`src/rtl/fifo_param_umbral.sv`:
```
// fifo_param_umbral
//   Single-clock elastic buffer between the packet producer and consumer
//   stages. It has a generic data width and depth, programmable almost-full and
//   almost-empty thresholds, an occupancy count, and a sticky
//   overflow/underflow error flag with a clear input. A read and a write in the
//   same cycle are both accepted when the FIFO is full.
//
//   Build option:
//     FIFO_FWFT_EN  defined   -> first-word fall-through. data_out shows the
//                                head word combinationally, and
//                                valid_out = !empty.
//                   undefined -> registered read path with 1-cycle latency.
//
//   Ports:
//     clk, reset           rising-edge clock, synchronous active-high reset
//     write_enable         write request (data_in)
//     read_enable          read request
//     umbral_alto          almost_full  when count >= umbral_alto
//     umbral_bajo          almost_empty when count <= umbral_bajo
//     error_clr            clears the sticky error flag
//     data_out, valid_out  read data and its qualifier
//     full, empty          occupancy == DEPTH / occupancy == 0
//     almost_full/_empty   registered threshold flags
//     count                current occupancy (0..DEPTH)
//     wr_ptr, rd_ptr       write and read pointers (debug)
//     error                sticky overflow/underflow flag
module fifo_param_umbral #(
  parameter int TAMANO_DATOS     = 10,
  parameter int TAMANO_DIRECCION = 3
) (
  input  logic                        clk,
  input  logic                        reset,
  input  logic                        write_enable,
  input  logic                        read_enable,
  input  logic [TAMANO_DATOS-1:0]     data_in,
  input  logic [TAMANO_DIRECCION:0]   umbral_alto,
  input  logic [TAMANO_DIRECCION:0]   umbral_bajo,
  input  logic                        error_clr,
  output logic [TAMANO_DATOS-1:0]     data_out,
  output logic                        valid_out,
  output logic                        full,
  output logic                        empty,
  output logic                        almost_full,
  output logic                        almost_empty,
  output logic [TAMANO_DIRECCION:0]   count,
  output logic [TAMANO_DIRECCION-1:0] wr_ptr,
  output logic [TAMANO_DIRECCION-1:0] rd_ptr,
  output logic                        error
);

  localparam int DEPTH = 2 ** TAMANO_DIRECCION;
  localparam logic [TAMANO_DIRECCION:0] DEPTH_CNT = {1'b1, {TAMANO_DIRECCION{1'b0}}};

  logic [TAMANO_DATOS-1:0]   mem [DEPTH];
  logic                      rd_ok;
  logic                      wr_ok;
  logic                      fault;
  logic [TAMANO_DIRECCION:0] count_next;

  // A write into a full FIFO is accepted only when a read frees a slot in the
  // same cycle.
  always_comb begin
    rd_ok      = read_enable & ~empty;
    wr_ok      = write_enable & (~full | rd_ok);
    fault      = (write_enable & ~wr_ok) | (read_enable & ~rd_ok);
    count_next = count;
    if (wr_ok && !rd_ok)
      count_next = (TAMANO_DIRECCION+1)'(count + 1);
    else if (rd_ok && !wr_ok)
      count_next = (TAMANO_DIRECCION+1)'(count - 1);
  end

  // The storage array is not reset. Writes are blocked during a reset cycle.
  always_ff @(posedge clk) begin
    if (!reset && wr_ok)
      mem[wr_ptr] <= data_in;
  end

  // The flags are registered from count_next, so they line up with count.
  always_ff @(posedge clk) begin
    if (reset) begin
      wr_ptr       <= '0;
      rd_ptr       <= '0;
      count        <= '0;
      empty        <= 1'b1;
      full         <= 1'b0;
      almost_full  <= 1'b0;
      almost_empty <= 1'b1;
      error        <= 1'b0;
    end else begin
      if (wr_ok)
        wr_ptr <= TAMANO_DIRECCION'(wr_ptr + 1);
      if (rd_ok)
        rd_ptr <= TAMANO_DIRECCION'(rd_ptr + 1);
      count        <= count_next;
      empty        <= (count_next == '0);
      full         <= (count_next == DEPTH_CNT);
      almost_full  <= (count_next >= umbral_alto);
      almost_empty <= (count_next <= umbral_bajo);
      // A new fault wins over a simultaneous clear.
      error        <= (error & ~error_clr) | fault;
    end
  end

`ifdef FIFO_FWFT_EN
  // The head word is shown directly. The output is forced to zero while empty,
  // so uninitialised storage is never exposed.
  always_comb begin
    valid_out = ~empty;
    data_out  = empty ? '0 : mem[rd_ptr];
  end
`else
  always_ff @(posedge clk) begin
    if (reset) begin
      data_out  <= '0;
      valid_out <= 1'b0;
    end else if (rd_ok) begin
      data_out  <= mem[rd_ptr];
      valid_out <= 1'b1;
    end else begin
      valid_out <= 1'b0;
    end
  end
`endif

endmodule

```
`config.mk`:
```
export PLATFORM = ihp-sg13g2
export DESIGN_NAME = fifo_param_umbral
export DESIGN_NICKNAME = d
export VERILOG_FILES = /design/src/rtl/fifo_param_umbral.sv
export SDC_FILE = /design/constraint.sdc
export NUM_CORES = 1
export LEC_CHECK = 0
export BUFFER_PORTS_ARGS = -buffer_cell sg13g2_buf_2
export CORE_UTILIZATION = 58
export DETAILED_ROUTE_END_ITERATION = 6
export PLACE_DENSITY_LB_ADDON = 0.08
export SLEW_MARGIN = 10
export SYNTH_ARGS = -nofsm -noshare
export SYNTH_HDL_FRONTEND = slang
export SYNTH_SLANG_ARGS = --single-unit
```
`constraint.sdc`:
```
create_clock -name clk -period 2 [get_ports clk]
set_clock_uncertainty 0.15 [all_clocks]
set_input_delay 0.6 -clock clk [delete_from_list [all_inputs] [get_ports clk]]
set_output_delay 0.6 -clock clk [all_outputs]
set_load 0.01 [all_outputs]
```
# Word-level counts from Yosys, hierarchy flattened
# Memory sizes are Yosys's and may differ from the RTL's. A register that Yosys moved wholly into a read port is not among the register bits.
# Index checks and enable logic that the tools add are counted.
dict set report word_totals {
  register_bits 16
  latch_bits 0
  ramBits 80
  mem_bits_ro 0
  in_bits 23
  output_inout_bits 26
  word_cells 42
  mem_count 1
}
dict set report op_classes {
  n_addsub 4
  mul 0
  div_mod_pow 0
  magnitude_cmp 2
  n_eq_ne 1
  n_shift 0
  n_mux 5
  n_bitwise 13
  n_reduce_logical 7
}
# name depth word_bits read_ports rd_clocked_by_memory_dff wr line_no
set memory_table {}
lappend memory_table {mem 8 10 1 1 1 54} ;# logic [TAMANO_DATOS-1:0] mem [DEPTH];
# operator n
set op_table {}
lappend op_table {{4-bit two-way mux} 2}
lappend op_table {{3-bit by 1-bit adder with 3-bit output (second input constant)} 2}
lappend op_table {{1-bit AND} 5}
lappend op_table {{1-bit NOT} 5}
lappend op_table {{4-bit by 1-bit adder with 4-bit output (second input constant)} 1}
lappend op_table {{4-bit equality test (second input constant)} 1}
lappend op_table {{4-bit >= comparator} 1}
lappend op_table {{4-bit <= comparator} 1}
lappend op_table {{4-bit logical NOT} 1}
lappend op_table {{4-bit by 1-bit subtractor with 4-bit output (second input constant)} 1}
lappend op_table {{1-bit logical AND} 3}
lappend op_table {{1-bit logical NOT} 3}
lappend op_table {{1-bit two-way mux} 3}
lappend op_table {{1-bit bitwise OR} 3}

# Logic depth before layout (Yosys ltp)
# Gate-level depths: netlist of run 1.
dict set report depth {
  depth_word 9
  ltp_mapped 8
  mapped_depth_nobuf 6
}

# Worst setup path before layout of run 1
# Ideal clock, no wire load.
dict set report synth_path {
  path_kind {input to register}
  start {input port write_enable}
  end {register almost_full}
  setup_ps 138
  arrival_ps 1429
  t_required_ps 1712
  slack_ps 282
  cell_stages 7
  n_path_buf 1
  cell_sequence {buf_16 nor2b_2 nand4_1 a22oi_1 xnor2_1 a22oi_1 a221oi_1}
}
dict set report synth_via {
  elab_chain_len 6
  elab_cells_between_ends 7
  classes_between {1 x order compare; 2 x mux; 1 x bitwise; 3 x reduce/logical}
}
# item line_no
set synth_lines {}
lappend synth_lines {{start, declared} 33} ;# input logic write_enable,
lappend synth_lines {{1-bit AND *} 64} ;# wr_ok = write_enable & (~full | rd_ok);
lappend synth_lines {{1-bit logical NOT} 69} ;# else if (rd_ok && !wr_ok)
lappend synth_lines {{1-bit logical AND} 69}
lappend synth_lines {{4-bit two-way mux} 69}
lappend synth_lines {{4-bit two-way mux *} 67} ;# if (wr_ok && !rd_ok)
lappend synth_lines {{4-bit >= comparator *} 98} ;# almost_full <= (count_next >= umbral_alto);
lappend synth_lines {{end signal, assigned} 98}
lappend synth_lines {{end, declared} 43} ;# output logic almost_full,
# Every way passes the cells marked *; elsewhere a longest branch is shown, timed or not.
# A chain may end at the register's enable or synchronous reset.

# Final worst setup path of run 1
dict set report layout_path {
  start {register rd_ptr[0]}
  end {output port rd_ptr[0]}
}
# item line_no
set layout_lines {}
lappend layout_lines {{start, declared} 47} ;# output logic [TAMANO_DIRECCION-1:0] rd_ptr,
lappend layout_lines {{start signal, assigned} 94} ;# rd_ptr <= TAMANO_DIRECCION'(rd_ptr + 1);
# No word-level cell between the ends.

==> summary.md, run 1 <==
| Metric | Value |
|---|---|
| Nets@finish | 599 |
| Reg2Reg Setup Slack | 0.42 ns |
| Fmax | 0.545 GHz |
| H-tree depth | 4 |
| Max-cap violations | 0 |
| Hold Path End | mem[7][3] |
| Post-synthesis register bit count | 106 |
| Crit path max-delay family | flip-flops |
| Crit path buffers/inverters | 2 |
| Layout area overhead | 16.5% |
| Multiplexer area fraction after synthesis | 25.7% |
| LEAKAGE | 0.372 µW |
| Slew HR | 86.7% |
| Iteration-0 DRC Markers | 192 |
| Via count | 3356 |
| Top cells by count, synth | dfrbpq_1, mux2_1, nor2_1 |
| CP Launch Type | flip-flop |
| Initial Utilization | 59.2% |
| Post-synth top area cell | dfrbpq_1 |
| Vias in the first global route | 3614 |
| Hold Crit Depth | 1 |
| Worst path max stage delay | 0.39 ns |
| Grt Metal4 use | 0% |
| Post-Layout Cell Count | 580 |
| Most numerous cell in the Yosys netlist | dfrbpq_1 |
| Util after Layout | 69.0% |
| Max-fanout violation count | 1 |
| Post-CTS setup buffers | 0 |
| Die Area | 26200 µm² |
| Post-CTS Hold Fix Bufs | 0 |
| Grt peak-use layer | Metal2 |
| Final wirelength | 15500 µm |
| Setup Viol. Count Final | 0 |
| Fin Setup TNS | 0 ns |
| Top cells by area, synth | dfrbpq_1, mux2_1, mux4_1, nor2_1, nor3_1 |
| Clk slew on worst S/H paths | 0.04 ns |
| Status | finished, violations left |
| Port bufs | 48 |
| Clk sinks | 106 |
| CP max FO | 8 |
| RSZ-0062 raised after global routing | false |
| Largest family of logic cells by synthesized area | multiplexers |
| CP most frequent cell | buf_2 |
| Hold_sp | mem[7][3] |
| Hpwl dp | 11700 µm |
| Gpl congestion | 0.453 |
| Chip width | 162 µm |
| Distinct cells, synth | 31 |
| Core area | 15700 µm² |
| Mapped Area | 9320 µm² |
| Placed Instances | 557 |
| Critical path cell sequence | buf_2 > buf_2 |
| Root Buffer | buf_4 |
| Antenna diodes | 0 |
| Total Routing Usage GR | 8.37% |
| Synth Instances | 405 |
| Initial antenna violation count | 0 |
| CP required | 1.25 ns |
| PostCTS Resize Cnt | 0 |
| Sequential-to-total area share from yosys stat | 55.7% |
| Ys flop type | dfrbpq_1 |
| Die Y | 162 µm |
| Simple-gate area share of the yosys netlist | 8.06% |
| Worst R2R Start | empty |
| Max Slew Vio Count | 0 |
| Peak VDD IR | 13000 µV |
| Metal3 usage | 13.4% |
| Antenna-violating nets left | 0 |
| Via density per instance | 5.79 |
| DR pass1 iterations | 4 |
| Rows | 33 |
| Well Taps | 0 |
| Metal2 usage in global routing | 20.9% |
| Failing checks | max-fanout violations |
| GR Overflow Total | 0 |
| XOR/XNOR Fraction of Synth Area | 1.40% |
| Filler instances | 702 |
| First-pass GRT wire length | 24500 µm |
| Top-Level Pins | 49 |
| Skew-Pair Late Insertion Delay | 0.34 ns |
| Hold Crit Class | reg -> reg |
| Clock buffer depth | 2 |
| Fin crit period | 1.84 ns |
| Crit-path slowest cell | dfrbpq_1 |
| Share of post-route cells with drive strength above 1 | 14.5% |
| R2r worst-path depth | 7 |
| CTS tree | done |
| Largest net degree at the start of global routing | 17 |
| CTS buffer count | 17 |
| Path type of the worst setup path | reg -> out |
| Reg-to-Reg End | almost_full |
| Pwr Density | 482 nW/µm² |
| Crit share post-route | 91.8% |
| Crit end category | output port |
| Final hold violations | 0 |
| Compound-gate portion of the synthesized area | 4.08% |
| Measured slew at the worst slew-check pin | 0.334 ns |
| Ys Warns | 1 |
| Area share of the largest cell type after synthesis | 55.7% |
| Crit path DAT | 1.09 ns |
| Wire length per cell | 26.8 µm |
| Syn_area_per_cell | 23.0 µm² |
| DRC | 0 |
-- layout make-up --
cell class	count	area [µm²]	share of cell area, %
clock buffer	17	392	3.61
clock inverter	6	32.7	0.301
inverter	17	98.0	0.902
multi-input combinational	244	3660	33.7
sequential	106	5190	47.8
tie	106	769	7.08
timing repair buffer	84	724	6.66
-- sequential cells by signal, indices dropped and copies added, names as in the netlist, 3 cells and up --
register	count
count	4
wr_ptr	3
data_out	10
mem	80
rd_ptr	3
-- metrics by stage --
stage	hold WS (ns)	worst slack (ns)	area [µm²]	power, µW
after floorplan	0.149	0.282	10100	3980
after global placement	0.157	0.0656	10400	4140
after detailed placement	0.160	0.00883	10400	4160
after CTS	0.172	0.147	10900	5270
after global routing	0.178	0.0937	10900	5440
final	0.168	0.164	10900	5240
-- power by group --
group          total, µW  internal (µW)  switching (µW)
Sequential          3460           3320             136
Clock               1110            613             496
Combinational        675            404             272
-- how the worst max path moves through the flow --
stage,start,to,slack [ns],depth (start not counted)
after floorplan,write_enable,almost_full,0.28,7
after global placement,read_enable,almost_full,0.07,8
after detailed placement,write_enable,almost_full,0.009,7
after CTS,rd_ptr[0],rd_ptr[0],0.15,2
after global routing,rd_ptr[0],rd_ptr[0],0.09,2
final,rd_ptr[0],rd_ptr[0],0.16,2
-- kinds of logic after synthesis --
logic type / after synthesis
mux: 110
flops: 106
simple gates: 89
buf+inv: 54
compound gates: 36
xor+xnor: 9
other cells: 1
-- per-layer routing --
| layer | vias to the layer above | wire, µm |
|---|---|---|
| Metal2 | 1496 | 8040 |
| Metal4 | 2 | 446 |
| Metal3 | 76 | 7030 |
| Metal1 | 1782 | - |
| Metal5 | - | 6 |
-- cells in the final DEF, fill, tap and decap left out, drive strengths merged --
master and n:
nand2 9, nor3 20, a21oi 9, tiehi 106
xor2 2, a221oi 5, or2 3, mux4 20
nand3 9, mux2 90, nand2b 4, and3 1
buf 101, nand4 4, o21ai 14, nor2 36
nor2b 3, a21o 4, xnor2 7, a22oi 4
inv 23, dfrbpq 106
No activity file was read; power rests on OpenSTA's default activity.
==> run 2, diff against run 1 <==
Settings changed: ABC_AREA set to 1.
==> run 2 against run 1 <==
Effect of this change: the flow still finishes with violations (max-fanout violations); design area is 0.13% lower; worst setup slack better by 0.045 ns; worst hold slack worse by 0.031 ns; area after synthesis decreased by 1.5%; die area is 1.2% lower; combinational power decreased by 11%; critical path depth grew 1; maximum frequency rose by 2.5%; synthesized cell count up 43%; critical endpoint unchanged.
==> summary.md, run 2 <==
| Metric | Value |
|---|---|
| Status | finished, violations left |
| Failing checks | max-fanout violations |
| Antenna-violating nets left | 0 |
| Max reg flops | 80 |
| Crit path DAT | 1.04 ns |
| Largest net degree at the start of global routing | 17 |
| Distinct cells, synth | 24 |
| CP Launch Type | flip-flop |
| Placed Instances | 746 |
| Setup Viol. Count Final | 0 |
| Mapped Area | 9190 µm² |
| Antenna diodes | 0 |
| Vias in the first global route | 4341 |
| Fin crit period | 1.79 ns |
| Area share of the largest cell type after synthesis | 56.5% |
| Worst R2R Start | rd_ptr[0] |
| Layout area overhead | 18.1% |
| Via density per instance | 5.55 |
| Rows | 32 |
| DRC | 0 |
| Port bufs | 48 |
| Die Y | 161 µm |
| Critical Path End | rd_ptr[0] |
| First-pass GRT wire length | 27600 µm |
| Crit end category | output port |
| Most common cell after layout, fill and taps aside | nand2_1 |
| Commonest cells after routing, fill and taps aside | nand2_1, dfrbpq_1, tiehi |
| Die Area | 25900 µm² |
| Chip width | 161 µm |
| Nets@finish | 788 |
| Max Slew Vio Count | 0 |
| Measured slew at the worst slew-check pin | 0.238 ns |
| Hold WS | 0.137 ns |
| R2r worst-path depth | 9 |
| CTS tree | done |
| Iteration-0 DRC Markers | 213 |
| GR Overflow Total | 0 |
| Post-CTS Hold Fix Bufs | 0 |
| Ys flop type | dfrbpq_1 |
| Max-fanout violation count | 1 |
| Well Taps | 0 |
| Post-synthesis register bit count | 106 |
| Post-Layout Cell Count | 769 |
| Share of post-route cells with drive strength above 1 | 11.8% |
| Gpl congestion | 0.468 |
| Post-CTS setup buffers | 0 |
| Total Routing Usage GR | 9.18% |
| Hpwl dp | 13400 µm |
| Fmax | 0.558 GHz |
| CP max FO | 7 |
| Clk sinks | 106 |
| CTS buffer count | 17 |
| Top-Level Pins | 49 |
| Footprint of the multi-input gates | 3470 µm² |
| DR pass1 iterations | 4 |
| Peak VDD IR | 13800 µV |
| Skew-Pair Late Insertion Delay | 0.33 ns |
| Top cells by area, synth | dfrbpq_1, nand2_1, o21ai_1, nand3_1, nand2b_1 |
| Wire length per cell | 22.2 µm |
| Final wirelength | 17000 µm |
| Sequential-to-total area share from yosys stat | 56.5% |
| Clock buffer depth | 2 |
| Hold Crit Class | reg -> reg |
| Filler instances | 749 |
| Most numerous cell in the Yosys netlist | nand2_1 |
| Top cells by count, synth | nand2_1, dfrbpq_1, o21ai_1 |
| Crit. Startpoint | rd_ptr[0] |
| Initial Utilization | 60.6% |
| Pwr Density | 470 nW/µm² |
| Post-synth top area cell | dfrbpq_1 |
| Via count | 4268 |
| Initial antenna violation count | 0 |
| Slew HR | 90.5% |
| Final hold violations | 0 |
| Fin Setup TNS | 0 ns |
| Crit share post-route | 89.5% |
| Reg-to-Reg End | data_out[4] |
| Root Buffer | buf_4 |
| Clk slew on worst S/H paths | 0.04 ns |
| Max-cap violations | 0 |
| Metal4 Routed Length | 831 µm |
| DRT Metal2 WL | 8660 µm |
| PostCTS Resize Cnt | 0 |
| CP required | 1.25 ns |
| Synth Instances | 581 |
| RSZ-0062 raised after global routing | false |
| Tot Pwr | 5100 µW |
| Register with the most flip-flops | mem |
| Reg2Reg Setup Slack | 0.48 ns |
| Syn_area_per_cell | 15.8 µm² |
| Util after Layout | 71.6% |
| LEAKAGE | 0.317 µW |
| Path type of the worst setup path | reg -> out |
| H-tree depth | 4 |
| Core area | 15200 µm² |
| Ys Warns | 1 |
| Biggest regs | mem: 80 flops, data_out: 10 flops, count: 4 flops |
| Metal3 wire len | 7540 µm |
| Sequential Area | 5190 µm² |
[run 2: cell types whose count changed in the layout (fill, tap and decap cells not counted), moves of 14 or more]
cell and change:
a21oi_1 +26, buf_1 +14, nand2_1 +124, nor3_1 -14, inv_1 +16, o21ai_1 +76
mux2_1 -90, mux4_1 -20, nand2b_1 +35, nand3_1 +47
[run 2: power breakdown]
group,switching (µW),internal (µW),total (µW)
combinational,354,250,604
clock,501,612,1110
sequential,115,3270,3380
total,971,4130,5100
[run 2: layer usage]
metal   share of wire [%]  vias up  track usage, %
Metal5              0.059        -               0
Metal4                4.9        2           0.193
Metal3                 44      110            14.4
Metal2                 51     1894            23.1
Metal1                  -     2262               -
[run 2: per-stage QoR]
stage | cell area, µm² | setup WS, ns
6_report | 10900 | 0.209
3_3_place_gp | 10400 | 0.162
2_1_floorplan | 9950 | 0.471
5_1_grt | 10900 | 0.111
4_1_cts | 10900 | 0.174
3_5_place_dp | 10400 | 0.108
[run 2: cell families after synthesis]
| logic type | share of synthesized area [%] |
|---|---|
| compound gates | 13.3 |
| flops | 56.5 |
| other cells | 0.0790 |
| xor+xnor | 0.158 |
| buf+inv | 5.67 |
| simple gates | 24.2 |
[run 2: worst max-delay path, cell delays in order (launching register included)]
cell,delay (ns)
dfrbpq_1,0.26
buf_1,0.18
buf_2,0.16
buf_2,0.11
[run 2: final cells by class]
class / instances / share of cell area, %
Timing Repair Buffer: 95 / 7.51
Tie cell: 106 / 7.09
Clock inverter: 6 / 0.301
Sequential cell: 106 / 47.9
Clock buffer: 17 / 3.61
Multi-Input combinational cell: 406 / 31.9
Inverter: 33 / 1.71
[run 2: worst min path at each step]
stage | start | endpoint | slack, ns | cells after the start
after floorplan | mem[1][0] | mem[1][0] | 0.12 | 2
after global placement | mem[0][0] | mem[0][0] | 0.13 | 2
after CTS | mem[5][1] | mem[5][1] | 0.14 | 2
final | mem[5][1] | mem[5][1] | 0.14 | 2
after detailed placement | mem[5][9] | mem[5][9] | 0.13 | 2
after global routing | mem[5][1] | mem[5][1] | 0.15 | 2
==> run 3, diff against run 2 <==
--- a/config.mk
+++ b/config.mk
@@ -8,5 +8,7 @@
 export ABC_AREA = 1
 export BUFFER_PORTS_ARGS = -buffer_cell sg13g2_buf_2
+export CAP_MARGIN = 20
 export CORE_UTILIZATION = 58
+export CTS_BUF_LIST = sg13g2_buf_8 sg13g2_buf_16
 export DETAILED_ROUTE_END_ITERATION = 6
 export PLACE_DENSITY_LB_ADDON = 0.08
==> constraint.sdc (replaced) <==
create_clock -name clk -period 2 [get_ports clk]
set_clock_uncertainty 0.15 [all_clocks]
set_input_delay 0.6 -clock clk [delete_from_list [all_inputs] [get_ports clk]]
set_output_delay 0.6 -clock clk [all_outputs]
set_load 0.05 [all_outputs]
==> run 3 against run 2 <==
Effect of this change: the flow still finishes with violations (max-fanout violations); clock power up 62%; cell count down 0.13%; power grew 15%; largest power group unchanged.
==> summary.md, run 3 (same netlist as run 2, synthesis figures left out) <==
| Metric | Value |
|---|---|
| Nets@finish | 787 |
| Port bufs | 48 |
| Share of post-route cells with drive strength above 1 | 11.5% |
| Antenna diodes | 0 |
| LEAKAGE | 0.311 µW |
| Failing checks | max-fanout violations |
| RSZ-0062 raised after global routing | false |
| Via count | 4295 |
| Clk sinks | 106 |
| Vias in the first global route | 4352 |
| H-tree depth | 4 |
| Commonest cells after routing, fill and taps aside | nand2_1, dfrbpq_1, tiehi |
| CTS buffer count | 17 |
| Fin crit period | 1.74 ns |
| Post-CTS setup buffers | 0 |
| Max-fanout violation count | 1 |
| R2r worst-path depth | 8 |
| Rows | 32 |
| Crit path DAT | 0.99 ns |
| Hold Crit Class | reg -> reg |
| Final hold violations | 0 |
| Register with the most flip-flops | mem |
| Wire length per cell | 22.7 µm |
| Die Area | 25900 µm² |
| Max reg flops | 80 |
| Hpwl dp | 13500 µm |
| Iteration-0 DRC Markers | 291 |
| Post-CTS Hold Fix Bufs | 0 |
| Biggest regs | mem: 80 flops, data_out: 10 flops, count: 4 flops |
| Core area | 15200 µm² |
| Via density per instance | 5.59 |
| Total Routing Usage GR | 9.29% |
| CP required | 1.25 ns |
| Crit end category | output port |
| CP Launch Type | flip-flop |
| Top-Level Pins | 49 |
| CTS tree | done |
| Fin Setup TNS | 0 ns |
| Crit-path slowest cell | dfrbpq_1 |
| Die Y | 161 µm |
| Reg2Reg Setup Slack | 0.32 ns |
| Root Buffer | buf_8 |
| Final wirelength | 17400 µm |
| Pwr Density | 525 nW/µm² |
| First-pass GRT wire length | 27800 µm |
| DRC | 0 |
| DR pass1 iterations | 4 |
| Clock buffer depth | 2 |
| Initial antenna violation count | 0 |
| Most common cell after layout, fill and taps aside | nand2_1 |
| Path type of the worst setup path | reg -> out |
| Reg-to-Reg End | data_out[8] |
| Worst path max stage delay | 0.32 ns |
| Gpl congestion | 0.472 |
| Setup Viol. Count Final | 0 |
| Skew-Pair Late Insertion Delay | 0.30 ns |
| Critical Path End | rd_ptr[2] |
| Largest net degree at the start of global routing | 17 |
| Measured slew at the worst slew-check pin | 0.229 ns |
| Util after Layout | 73.8% |
| Status | finished, violations left |
| Worst R2R Start | rd_ptr[1] |
| Slew HR | 90.9% |
| Crit. Startpoint | rd_ptr[2] |
| Antenna-violating nets left | 0 |
| CP max FO | 8 |
| Fmax | 0.575 GHz |
| Clk slew on worst S/H paths | 0.03 ns |
| Initial Utilization | 60.6% |
| Crit share post-route | 86.9% |
| PostCTS Resize Cnt | 0 |
| Peak VDD IR | 17200 µV |
| Well Taps | 0 |
| Critical path cell sequence | buf_1 > buf_2 |
| Chip width | 161 µm |
| Max-cap violations | 0 |
| Tot Pwr | 5880 µW |
| Layout area overhead | 21.8% |
| GR Overflow Total | 0 |
| Max Slew Vio Count | 0 |
-- run 3: changes by cell type in the layout (fill, tap and decap cells not counted) --
cell	previous run	this run
buf_16	0	16
buf_8	16	1
buf_4	5	2
buf_1	38	40
buf_2	53	52
-- run 3: where the power goes --
part	switching (µW)	internal, µW
clock	598	1210
combinational	436	250
sequential	115	3270
-- run 3: metrics by stage --
| stage | setup WS, ns | cells | instance area, µm² | hold slack, ns |
|---|---|---|---|---|
| final | 0.261 | 768 | 11200 | 0.137 |
| after global placement | 0.159 | 745 | 10400 | 0.126 |
| after detailed placement | 0.117 | 745 | 10400 | 0.130 |
| after CTS | 0.266 | 768 | 11200 | 0.140 |
| after global routing | 0.208 | 768 | 11200 | 0.151 |
| after floorplan | 0.457 | 686 | 9950 | 0.115 |
-- run 3: layout make-up --
class	instances	area (µm²)
fill	702	3970
tie	106	769
clock inverter	6	32.7
sequential	106	5190
timing repair buffer	94	791
inverter	33	185
multi-input combinational	406	3470
clock buffer	17	749
-- run 3: worst min path at each step --
| stage | from | to | slack, ns | cells past startpoint |
|---|---|---|---|---|
| 2_1_floorplan | mem[1][0] | mem[1][0] | 0.12 | 2 |
| 3_3_place_gp | mem[4][9] | mem[4][9] | 0.13 | 2 |
| 3_5_place_dp | mem[5][5] | mem[5][5] | 0.13 | 2 |
| 4_1_cts | mem[5][3] | mem[5][3] | 0.14 | 2 |
| 5_1_grt | mem[1][1] | mem[1][1] | 0.15 | 2 |
| 6_report | mem[5][3] | mem[5][3] | 0.14 | 2 |
-- run 3: worst max-delay path: cells and delay by family (launching register included) --
family / cells / cell delay (ns)
buffers and inverters: 2 / 0.38
flip-flops: 1 / 0.32
-- run 3: routing by layer --
metal,wire length (µm),GRT usage (%)
Metal2,9440,24.0
Metal3,7590,14.3
Metal4,407,0.0701
Metal5,0,0
